### src/rtl/fifo_word_unpacker.sv
// Read-side FIFO controller: drains a programmed burst of words and
// streams each word out as ELEM_W-bit elements, LS element first.
module fifo_word_unpacker #(
   parameter int WORD_W = 32,
   parameter int ELEM_W = 8,
   parameter int LEN_W  = 8
) (
   input  logic              Clk,
   input  logic              Rst,
   input  logic              start,
   input  logic [LEN_W-1:0]  len,
   input  logic              fifo_empty,
   input  logic [WORD_W-1:0] fifo_data,
   output logic              fifo_rd,
   output logic [ELEM_W-1:0] out_data,
   output logic              out_valid,
   input  logic              out_ready,
   output logic              out_last,
   output logic              busy,
   output logic              done
);

   localparam int ELEMS = WORD_W / ELEM_W;
   localparam int IDX_W = (ELEMS > 1) ? $clog2(ELEMS) : 1;

   typedef enum logic [2:0] {
      S_IDLE,
      S_REQ,
      S_WAIT,
      S_EMIT,
      S_DONE
   } state_t;

   state_t             r_state;
   state_t             w_next;
   logic [LEN_W-1:0]   r_words_left;
   logic [WORD_W-1:0]  r_shreg;
   logic [IDX_W-1:0]   r_idx;
   logic               r_zdone;
   logic               w_last_elem;
   logic               w_zero_cmd;

   assign w_last_elem = (r_idx == IDX_W'(ELEMS - 1));
   assign w_zero_cmd  = (r_state == S_IDLE) & start & (len == '0);

   always_ff @(posedge Clk) begin
      if (Rst) begin
         r_state      <= S_IDLE;
         r_words_left <= '0;
         r_shreg      <= '0;
         r_idx        <= '0;
         r_zdone      <= 1'b0;
      end else begin
         r_state <= w_next;
         // Zero-length command finishes without leaving IDLE
         r_zdone <= w_zero_cmd;
         unique case (r_state)
            S_IDLE: begin
               if (start && len != '0)
                  r_words_left <= len;
            end
            S_WAIT: begin
               r_shreg      <= fifo_data;
               r_words_left <= r_words_left - LEN_W'(1);
               r_idx        <= '0;
            end
            S_EMIT: begin
               if (out_ready) begin
                  r_shreg <= r_shreg >> ELEM_W;
                  r_idx   <= r_idx + IDX_W'(1);
               end
            end
            default: ;
         endcase
      end
   end

   always_comb begin
      w_next    = r_state;
      fifo_rd   = 1'b0;
      out_valid = 1'b0;
      busy      = 1'b0;
      done      = r_zdone;
      unique case (r_state)
         S_IDLE: begin
            if (start && len != '0)
               w_next = S_REQ;
         end
         S_REQ: begin
            busy    = 1'b1;
            fifo_rd = ~fifo_empty;
            if (!fifo_empty)
               w_next = S_WAIT;
         end
         S_WAIT: begin
            busy   = 1'b1;
            w_next = S_EMIT;
         end
         S_EMIT: begin
            busy      = 1'b1;
            out_valid = 1'b1;
            if (out_ready && w_last_elem)
               w_next = (r_words_left != '0) ? S_REQ : S_DONE;
         end
         S_DONE: begin
            done   = 1'b1;
            w_next = S_IDLE;
         end
         default: w_next = S_IDLE;
      endcase
   end

   assign out_data = r_shreg[ELEM_W-1:0];
   assign out_last = (r_state == S_EMIT) & w_last_elem &
                     (r_words_left == '0);

endmodule
### config.mk
export PLATFORM = ihp-sg13g2
export DESIGN_NAME = fifo_word_unpacker
export DESIGN_NICKNAME = d
export VERILOG_FILES = /design/src/rtl/fifo_word_unpacker.sv
export SDC_FILE = /design/constraint.sdc
export NUM_CORES = 1
export LEC_CHECK = 0
export ABC_AREA = 1
export BUFFER_PORTS_ARGS = -buffer_cell sg13g2_buf_2
export CAP_MARGIN = 0
export CORE_ASPECT_RATIO = 0.7
export CORE_MARGIN = 22
export CORE_UTILIZATION = 51
export CTS_BUF_LIST = sg13g2_buf_4
export DETAILED_ROUTE_END_ITERATION = 10
export HOLD_SLACK_MARGIN = 0.1
export PLACE_DENSITY = 0.8
export SYNTH_ARGS = -nofsm -noshare
export SYNTH_HDL_FRONTEND = slang
export SYNTH_SLANG_ARGS = --single-unit
### constraint.sdc
create_clock -name Clk -period 1 [get_ports Clk]
set_input_delay 0.15 -clock Clk [delete_from_list [all_inputs] [get_ports Clk]]
set_output_delay 0.15 -clock Clk [all_outputs]
set_load 0.01 [all_outputs]
==> results of run 1 <==
-- metrics by stage --
step | TNS, ns | hold WS (ns) | power [mW] | worst slack, ns
global route | -4.09 | 0.0960 | 4.78 | -0.447
finish | -1.77 | 0.122 | 4.61 | -0.348
floorplan | -0.00446 | 0.265 | 3.25 | -0.00446
global placement | -0.138 | 0.283 | 3.50 | -0.0186
detailed placement | -0.903 | 0.288 | 3.53 | -0.0546
CTS | -0.448 | 0.105 | 4.33 | -0.269
-- synth_stat cells --
library cell | count | area share, %
nor3_1 | 3 | 0.62
and2_1 | 1 | 0.21
nor4_1 | 2 | 0.50
a22oi_1 | 9 | 2.2
nor2_2 | 2 | 0.50
nand3_1 | 5 | 1.0
nor2b_1 | 4 | 0.83
dfrbpq_1 | 46 | 51
inv_2 | 3 | 0.50
inv_1 | 16 | 2.0
buf_2 | 6 | 1.2
nand2b_1 | 4 | 0.83
o21ai_1 | 35 | 7.2
buf_1 | 17 | 2.8
nand2_1 | 44 | 7.3
a21o_1 | 1 | 0.29
buf_8 | 1 | 0.54
buf_4 | 1 | 0.33
nor2b_2 | 1 | 0.29
nor3_2 | 2 | 0.74
nand2_2 | 2 | 0.50
a21oi_1 | 64 | 13
tiehi | 1 | 0.17
nor2_1 | 29 | 4.8
-- per-layer routing --
metal   global-route usage [%]  wire length, um  up-vias
Metal1                       -                -     1310
Metal2                    17.7             6050     1207
Metal3                    11.7             4960      103
Metal4                   0.178              693        0
Metal5                       0                0        -
-- area by class of cell --
cell class / instances / area (um2) / area share, %
clock buffers: 9 / 131 / 2.01
clock inverters: 2 / 10.9 / 0.167
inverters: 19 / 138 / 2.12
multi-input cells: 208 / 2100 / 32.3
flip-flops and latches: 46 / 2260 / 34.8
tie cells: 46 / 334 / 5.13
repair buffers: 130 / 1530 / 23.5
-- how the worst max path moves through the flow --
stage,end,slack (ns),cells after the start
floorplan,out_last,-0.004,6
global placement,r_words_left[4]$_SDFFE_PP0P_,-0.02,9
detailed placement,r_shreg[28]$_SDFFE_PP0P_,-0.05,8
CTS,out_last,-0.27,7
global route,out_last,-0.45,7
finish,out_last,-0.35,7
-- worst max-delay path, cell delays in order, from the launching register on --
cell and delay, ns:
dfrbpq_2 0.19, nor2_2 0.06, nand3_1 0.14, nor3_2 0.14, nand3_1 0.15, nand2b_1 0.12, nor2_1 0.07, buf_2 0.10
-- sequential cells by signal, indices dropped and copies added, names as in the netlist --
register and count:
r_idx 2, r_shreg 32, r_state 3, r_words_left 8, r_zdone 1
-- what timing repair did --
action	4_1_cts	5_1_grt
hold endpoints to repair	5	1
setup buffers	13	14
hold buffers	2	1
endpoints found under the setup margin	39	48
pin swaps	10	24
gates resized for setup	25	108
-- power by group through the flow --
| stage | clock network (mW) | registers (mW) | logic (mW) |
|---|---|---|---|
| floorplan | 0 | 2.83 | 0.419 |
| global placement | 0 | 2.84 | 0.664 |
| detailed placement | 0 | 2.84 | 0.686 |
| CTS | 0.751 | 2.81 | 0.763 |
| global route | 0.820 | 2.84 | 1.12 |
| finish | 0.750 | 2.83 | 1.04 |
-- logic make-up after synthesis --
logic type	after synthesis
flip-flops	46
AO/OA/AOI/OAI	109
AND/OR/NAND/NOR	99
buffers and inverters	44
other	1
-- layout by cell type, fill, tap and decap left out, drive strengths merged --
master       instances
a21o                 1
a21oi               64
a22oi                9
and2                 1
buf                136
dfrbpq              46
dlygate4sd3          3
inv                 21
nand2               46
nand2b               4
nand3                5
nor2                31
nor2b                5
nor3                 5
nor4                 2
o21ai               35
tiehi               46
==> flow_metrics.env, run 1 <==
export IMPL_fmax_ghz=0.742
export IMPL_clkPwrFrac_pct=16.2
export IMPL_core_um2=8350
export IMPL_synthDistinctLibCells=24
export IMPL_rows=20
export IMPL_port_buffers=57
export IMPL_die_area_um2=18800
export IMPL_clockBufferDepth=2
export IMPL_status="complete, but fails checks"
export IMPL_netlist_area_um2=4390
export IMPL_die_h_um=122
export IMPL_reg2reg_depth=10
export IMPL_area_growth_syn_to_layout_pct=48.2
export IMPL_timing_rr_end="r_words_left[5]$_SDFFE_PP0P_"
export IMPL_min_to="r_shreg[10]$_SDFFE_PP0P_"
export IMPL_placed_cell_area_um2=5390
export IMPL_holdPathStages=3
export IMPL_die_w_um=155
export IMPL_fin_crit_sh_pct=135
export IMPL_first_pass_iters=4
export IMPL_hold_path_startpoint="fifo_data[10]"
export IMPL_antenna_found_initial=0
export IMPL_hold_class="in -> reg"
export IMPL_grt_max_degree=9
export IMPL_fin_util_pct=77.9
export IMPL_rsz0062_at_grt="yes"
export IMPL_vdd_ir_drop_max_uv=18800
export IMPL_cts_buffers=9
export IMPL_criticalPathCategory="reg -> out"
export IMPL_regToRegSetupSlack_ns=-0.16
export IMPL_cp_end_kind="output pin"
export IMPL_drt_wirelength_per_cell_um=25.4
export IMPL_grt_ovfl_total=0
export IMPL_first_global_vias=2535
export IMPL_p_switching_mw=1.05
export IMPL_clk_latency_ns=0.23
export IMPL_fin_skew_ns=0.00521
export IMPL_p_int_mw=3.56
export IMPL_slew_violations=0
export IMPL_synthSimpleGateAreaFrac_pct=18.1
export IMPL_fin_crit_ns=1.35
export IMPL_maxCapViolations=0
export IMPL_placed_cells=422
export IMPL_h_tree_depth=3
export IMPL_start_kind="register"
export IMPL_synthMuxAreaShare_pct=0
export IMPL_synth_seq_cells=46
export IMPL_finalHoldViolations=0
export IMPL_p_leak_nw=172
export IMPL_taps=0
export IMPL_initial_core_util_pct=52.6
export IMPL_power_frac_comb_pct=22.5
export IMPL_vias=2620
export IMPL_first_iter_violations=157
export IMPL_drtAntennaViolNets=0
export IMPL_p_seq_share_pct=61.3
export IMPL_finalInstanceArea_um2=6500
export IMPL_synth_avg_cell_area_um2=14.7
export IMPL_gp_congestion=0.517
export IMPL_synth_warnings=1
export IMPL_layout_cells_non_filler=460
export IMPL_drive_gt1_share_pct=39.8
export IMPL_synth_cells=299
export IMPL_nNetsFinal=505
export IMPL_drv_fanout=0
export IMPL_crit_fanout=2
export IMPL_wl_um=11700
export IMPL_clock_sinks=46
export IMPL_arrival_ns=1.20
export IMPL_tritoncts="built"
export IMPL_violations="setup timing"
export IMPL_viasPerCell=5.70
export IMPL_fin_ws_ns=-0.348
export IMPL_r2r_start="r_state[2]$_SDFFE_PP0P_"
export IMPL_grt_use_total_pct=7.18
export IMPL_drc=0
export IMPL_dpl_hpwl_um=7400
export IMPL_crit_start="r_words_left[0]$_SDFFE_PP0P_"
export IMPL_required_ns=0.85
export IMPL_ys_seq_area_share_pct=51.3
export IMPL_clk_pin_slew_ns=0.05
export IMPL_p_sw_share_pct=22.8
export IMPL_synth_xor_area_share_pct=0
export IMPL_grt_pass1_wl_um=15100
export IMPL_fillCellCount=322
export IMPL_maxSlewHeadroom_pct=91.1
export IMPL_power_density_nw_per_um2=709
export IMPL_ios=58
export IMPL_setup_violations=27
export IMPL_worstMarginPinSlew_ns=0.223
export IMPL_synth_compound_area_share_pct=23.0
export IMPL_synth_comb_area_leader="compound AO/OA/AOI/OAI gates"
export IMPL_antennaDiodeCount=0
export IMPL_cts_root_buf="buf_4"
(Power assumes the default switching activity.)
==> inputs of run 2 (changes only) <==
ABC_AREA = 0   (was 1)
PLACE_DENSITY = 0.79   (was 0.8)
==> flow_metrics.env, run 2 <==
export IMPL_first_pass_iters=4
export IMPL_die_h_um=124
export IMPL_arrival_ns=1.08
export IMPL_synth_area_top_cells="dfrbpq_1 (48%), nor2_1 (9.9%), mux2_1 (9.3%)"
export IMPL_area_growth_syn_to_layout_pct=51.4
export IMPL_dpl_hpwl_um=7500
export IMPL_fin_util_pct=78.4
export IMPL_initial_core_util_pct=51.8
export IMPL_layout_cells_non_filler=459
export IMPL_synth_warnings=1
export IMPL_maxSlewHeadroom_pct=89.6
export IMPL_antennaDiodeCount=0
export IMPL_core_um2=9070
export IMPL_criticalPathCategory="reg -> out"
export IMPL_largestRegisters="r_shreg: 32 flops, r_words_left: 8 flops, r_state: 3 flops"
export IMPL_rows=21
export IMPL_final_common_cell="buf_2"
export IMPL_wl_metal3_um=4880
export IMPL_cts_buffers=9
export IMPL_fin_skew_ns=0.00645
export IMPL_vias=2632
export IMPL_drc=0
export IMPL_fin_crit_sh_pct=123
export IMPL_antenna_found_initial=0
export IMPL_drv_fanout=0
export IMPL_top_register="r_shreg"
export IMPL_cts_root_buf="buf_4"
export IMPL_synth_common_cells="nor2_1 (64), dfrbpq_1 (46), nor3_1 (27)"
export IMPL_clock_sinks=46
export IMPL_largest_reg_flops=32
export IMPL_fillCellCount=348
export IMPL_maxCapViolations=0
export IMPL_synth_top_area_share_pct=48.0
export IMPL_grt_pass1_wl_um=16500
export IMPL_grt_use_total_pct=7.53
export IMPL_synthDistinctLibCells=35
export IMPL_worstMarginPinSlew_ns=0.260
export IMPL_slowest_delay_ns=0.24
export IMPL_slew_violations=0
export IMPL_gp_congestion=0.528
export IMPL_start_kind="register"
export IMPL_clockBufferDepth=2
export IMPL_finalHoldViolations=0
export IMPL_drt_wirelength_per_cell_um=26.8
export IMPL_grt_ovfl_total=0
export IMPL_vdd_ir_drop_max_uv=16200
export IMPL_drtAntennaViolNets=0
export IMPL_clk_pin_slew_ns=0.05
export IMPL_nNetsFinal=504
export IMPL_synth_cells=279
export IMPL_die_area_um2=19700
export IMPL_drt_metal2_wl_um=6460
export IMPL_first_iter_violations=118
export IMPL_synth_most_common_cell="nor2_1"
export IMPL_netlist_area_um2=4690
export IMPL_drive_gt1_share_pct=41.8
export IMPL_h_tree_depth=3
export IMPL_wl_metal4_um=966
export IMPL_die_w_um=159
export IMPL_violations="setup timing"
export IMPL_fin_crit_ns=1.23
export IMPL_power_density_nw_per_um2=616
export IMPL_status="complete, but fails checks"
export IMPL_crit_slowest_cell="or4_1"
export IMPL_hold_class="in -> reg"
export IMPL_required_ns=0.85
export IMPL_wl_um=12300
export IMPL_taps=0
export IMPL_ys_seq_area_share_pct=48.0
export IMPL_setup_violations=49
export IMPL_ios=58
export IMPL_port_buffers=57
export IMPL_cp_end_kind="output pin"
export IMPL_ys_flop_type="dfrbpq_1"
export IMPL_rsz0062_at_grt="yes"
export IMPL_total_power_mw=4.38
export IMPL_fin_ws_ns=-0.231
export IMPL_viasPerCell=5.73
export IMPL_fmax_ghz=0.812
export IMPL_cp_cell_sequence="nor4_2, inv_1, or4_1, nor3_2, buf_2"
export IMPL_crit_fanout=2
export IMPL_tritoncts="built"
export IMPL_synth_seq_cells=46
export IMPL_placed_cells=411
export IMPL_grt_max_degree=9
export IMPL_p_leak_nw=189
export IMPL_clk_latency_ns=0.24
export IMPL_synth_avg_cell_area_um2=16.8
export IMPL_final_cell_mix="buf_2 (70), tiehi (46), buf_1 (44), dfrbpq_1 (43), nor2_2 (35)"
export IMPL_synth_largest_area_cell="dfrbpq_1"
export IMPL_first_global_vias=2528
[run 2: cell count changes in the layout (fill, tap and decap cells not counted), moves of 11 or more]
cell / change
nand2_1: -28
o21ai_1: -27
buf_1: +12
nor2_2: +24
nor2_1: +11
a21oi_2: -33
a21oi_1: -14
nor3_2: +25
mux2_1: +24
[run 2: worst max-delay path: cells and delay by family (launching register included)]
kind,cells,cell delay [ns]
buf+inv,2,0.18
flops,1,0.20
simple gates,3,0.46
[run 2: final cells by class]
class | instances | area [um2] | area share, %
sequential | 46 | 2260 | 31.8
timing repair buffer | 150 | 1920 | 27.1
tie | 46 | 334 | 4.70
clock inverter | 2 | 10.9 | 0.153
clock buffer | 9 | 131 | 1.84
multi-input combinational | 196 | 2380 | 33.5
inverter | 10 | 68.9 | 0.970
[run 2: routing by layer]
| layer | part of all wire (%) | GRT usage, % | vias to the layer above |
|---|---|---|---|
| Metal5 | 0 | 0 | - |
| Metal3 | 40 | 11.4 | 122 |
| Metal4 | 7.8 | 0.581 | 0 |
| Metal1 | - | - | 1304 |
| Metal2 | 52 | 19.2 | 1206 |
[run 2: timing repair]
item | 4_1_cts | 5_1_grt
pin swaps | 36 | 38
gates resized for setup | 73 | 54
hold buffers | 8 | 0
endpoints found under the hold margin | 8 | 0
setup buffers | 25 | 14
setup endpoints to repair | 46 | 49
[run 2: path summary, 6_finish.rpt]
path | start | to | slack, ns | depth (start not counted)
max | r_words_left[4]$_SDFFE_PP0P_ | out_last | -0.23 | 5
min | len[4] | r_words_left[4]$_SDFFE_PP0P_ | 0.12 | 3
max reg2reg | r_state[1]$_SDFFE_PP0P_ | r_idx[1]$_SDFFE_PP0P_ | -0.18 | 8
min reg2reg | r_shreg[5]$_SDFFE_PP0P_ | r_shreg[5]$_SDFFE_PP0P_ | 0.31 | 2
[run 2: where the power goes]
group / internal, mW / total, mW / switching, mW
registers: 2.65 / 2.70 / 0.0570
clock network: 0.338 / 0.782 / 0.444
logic: 0.475 / 0.893 / 0.418
total: 3.46 / 4.38 / 0.919
[run 2: metrics by stage]
stage                     area [um2]  hold slack, ns  setup slack, ns  TNS, ns
after floorplan                 5020           0.264           0.0430        0
after global placement          5700           0.300          -0.0726   -0.853
after detailed placement        5700           0.303          -0.0950    -1.72
after CTS                       6710           0.111           -0.214    -1.07
after global routing            7110           0.108           -0.298    -8.24
final                           7110           0.125           -0.231    -5.00
[run 2: cell families after synthesis]
family,after synthesis,share of synthesized area (%)
muxes,24,9.28
and+or+nand+nor,133,25.2
AOI/OAI and AO/OA,39,8.42
buffers and inverters,36,8.89
DFF,46,48.0
other,1,0.155
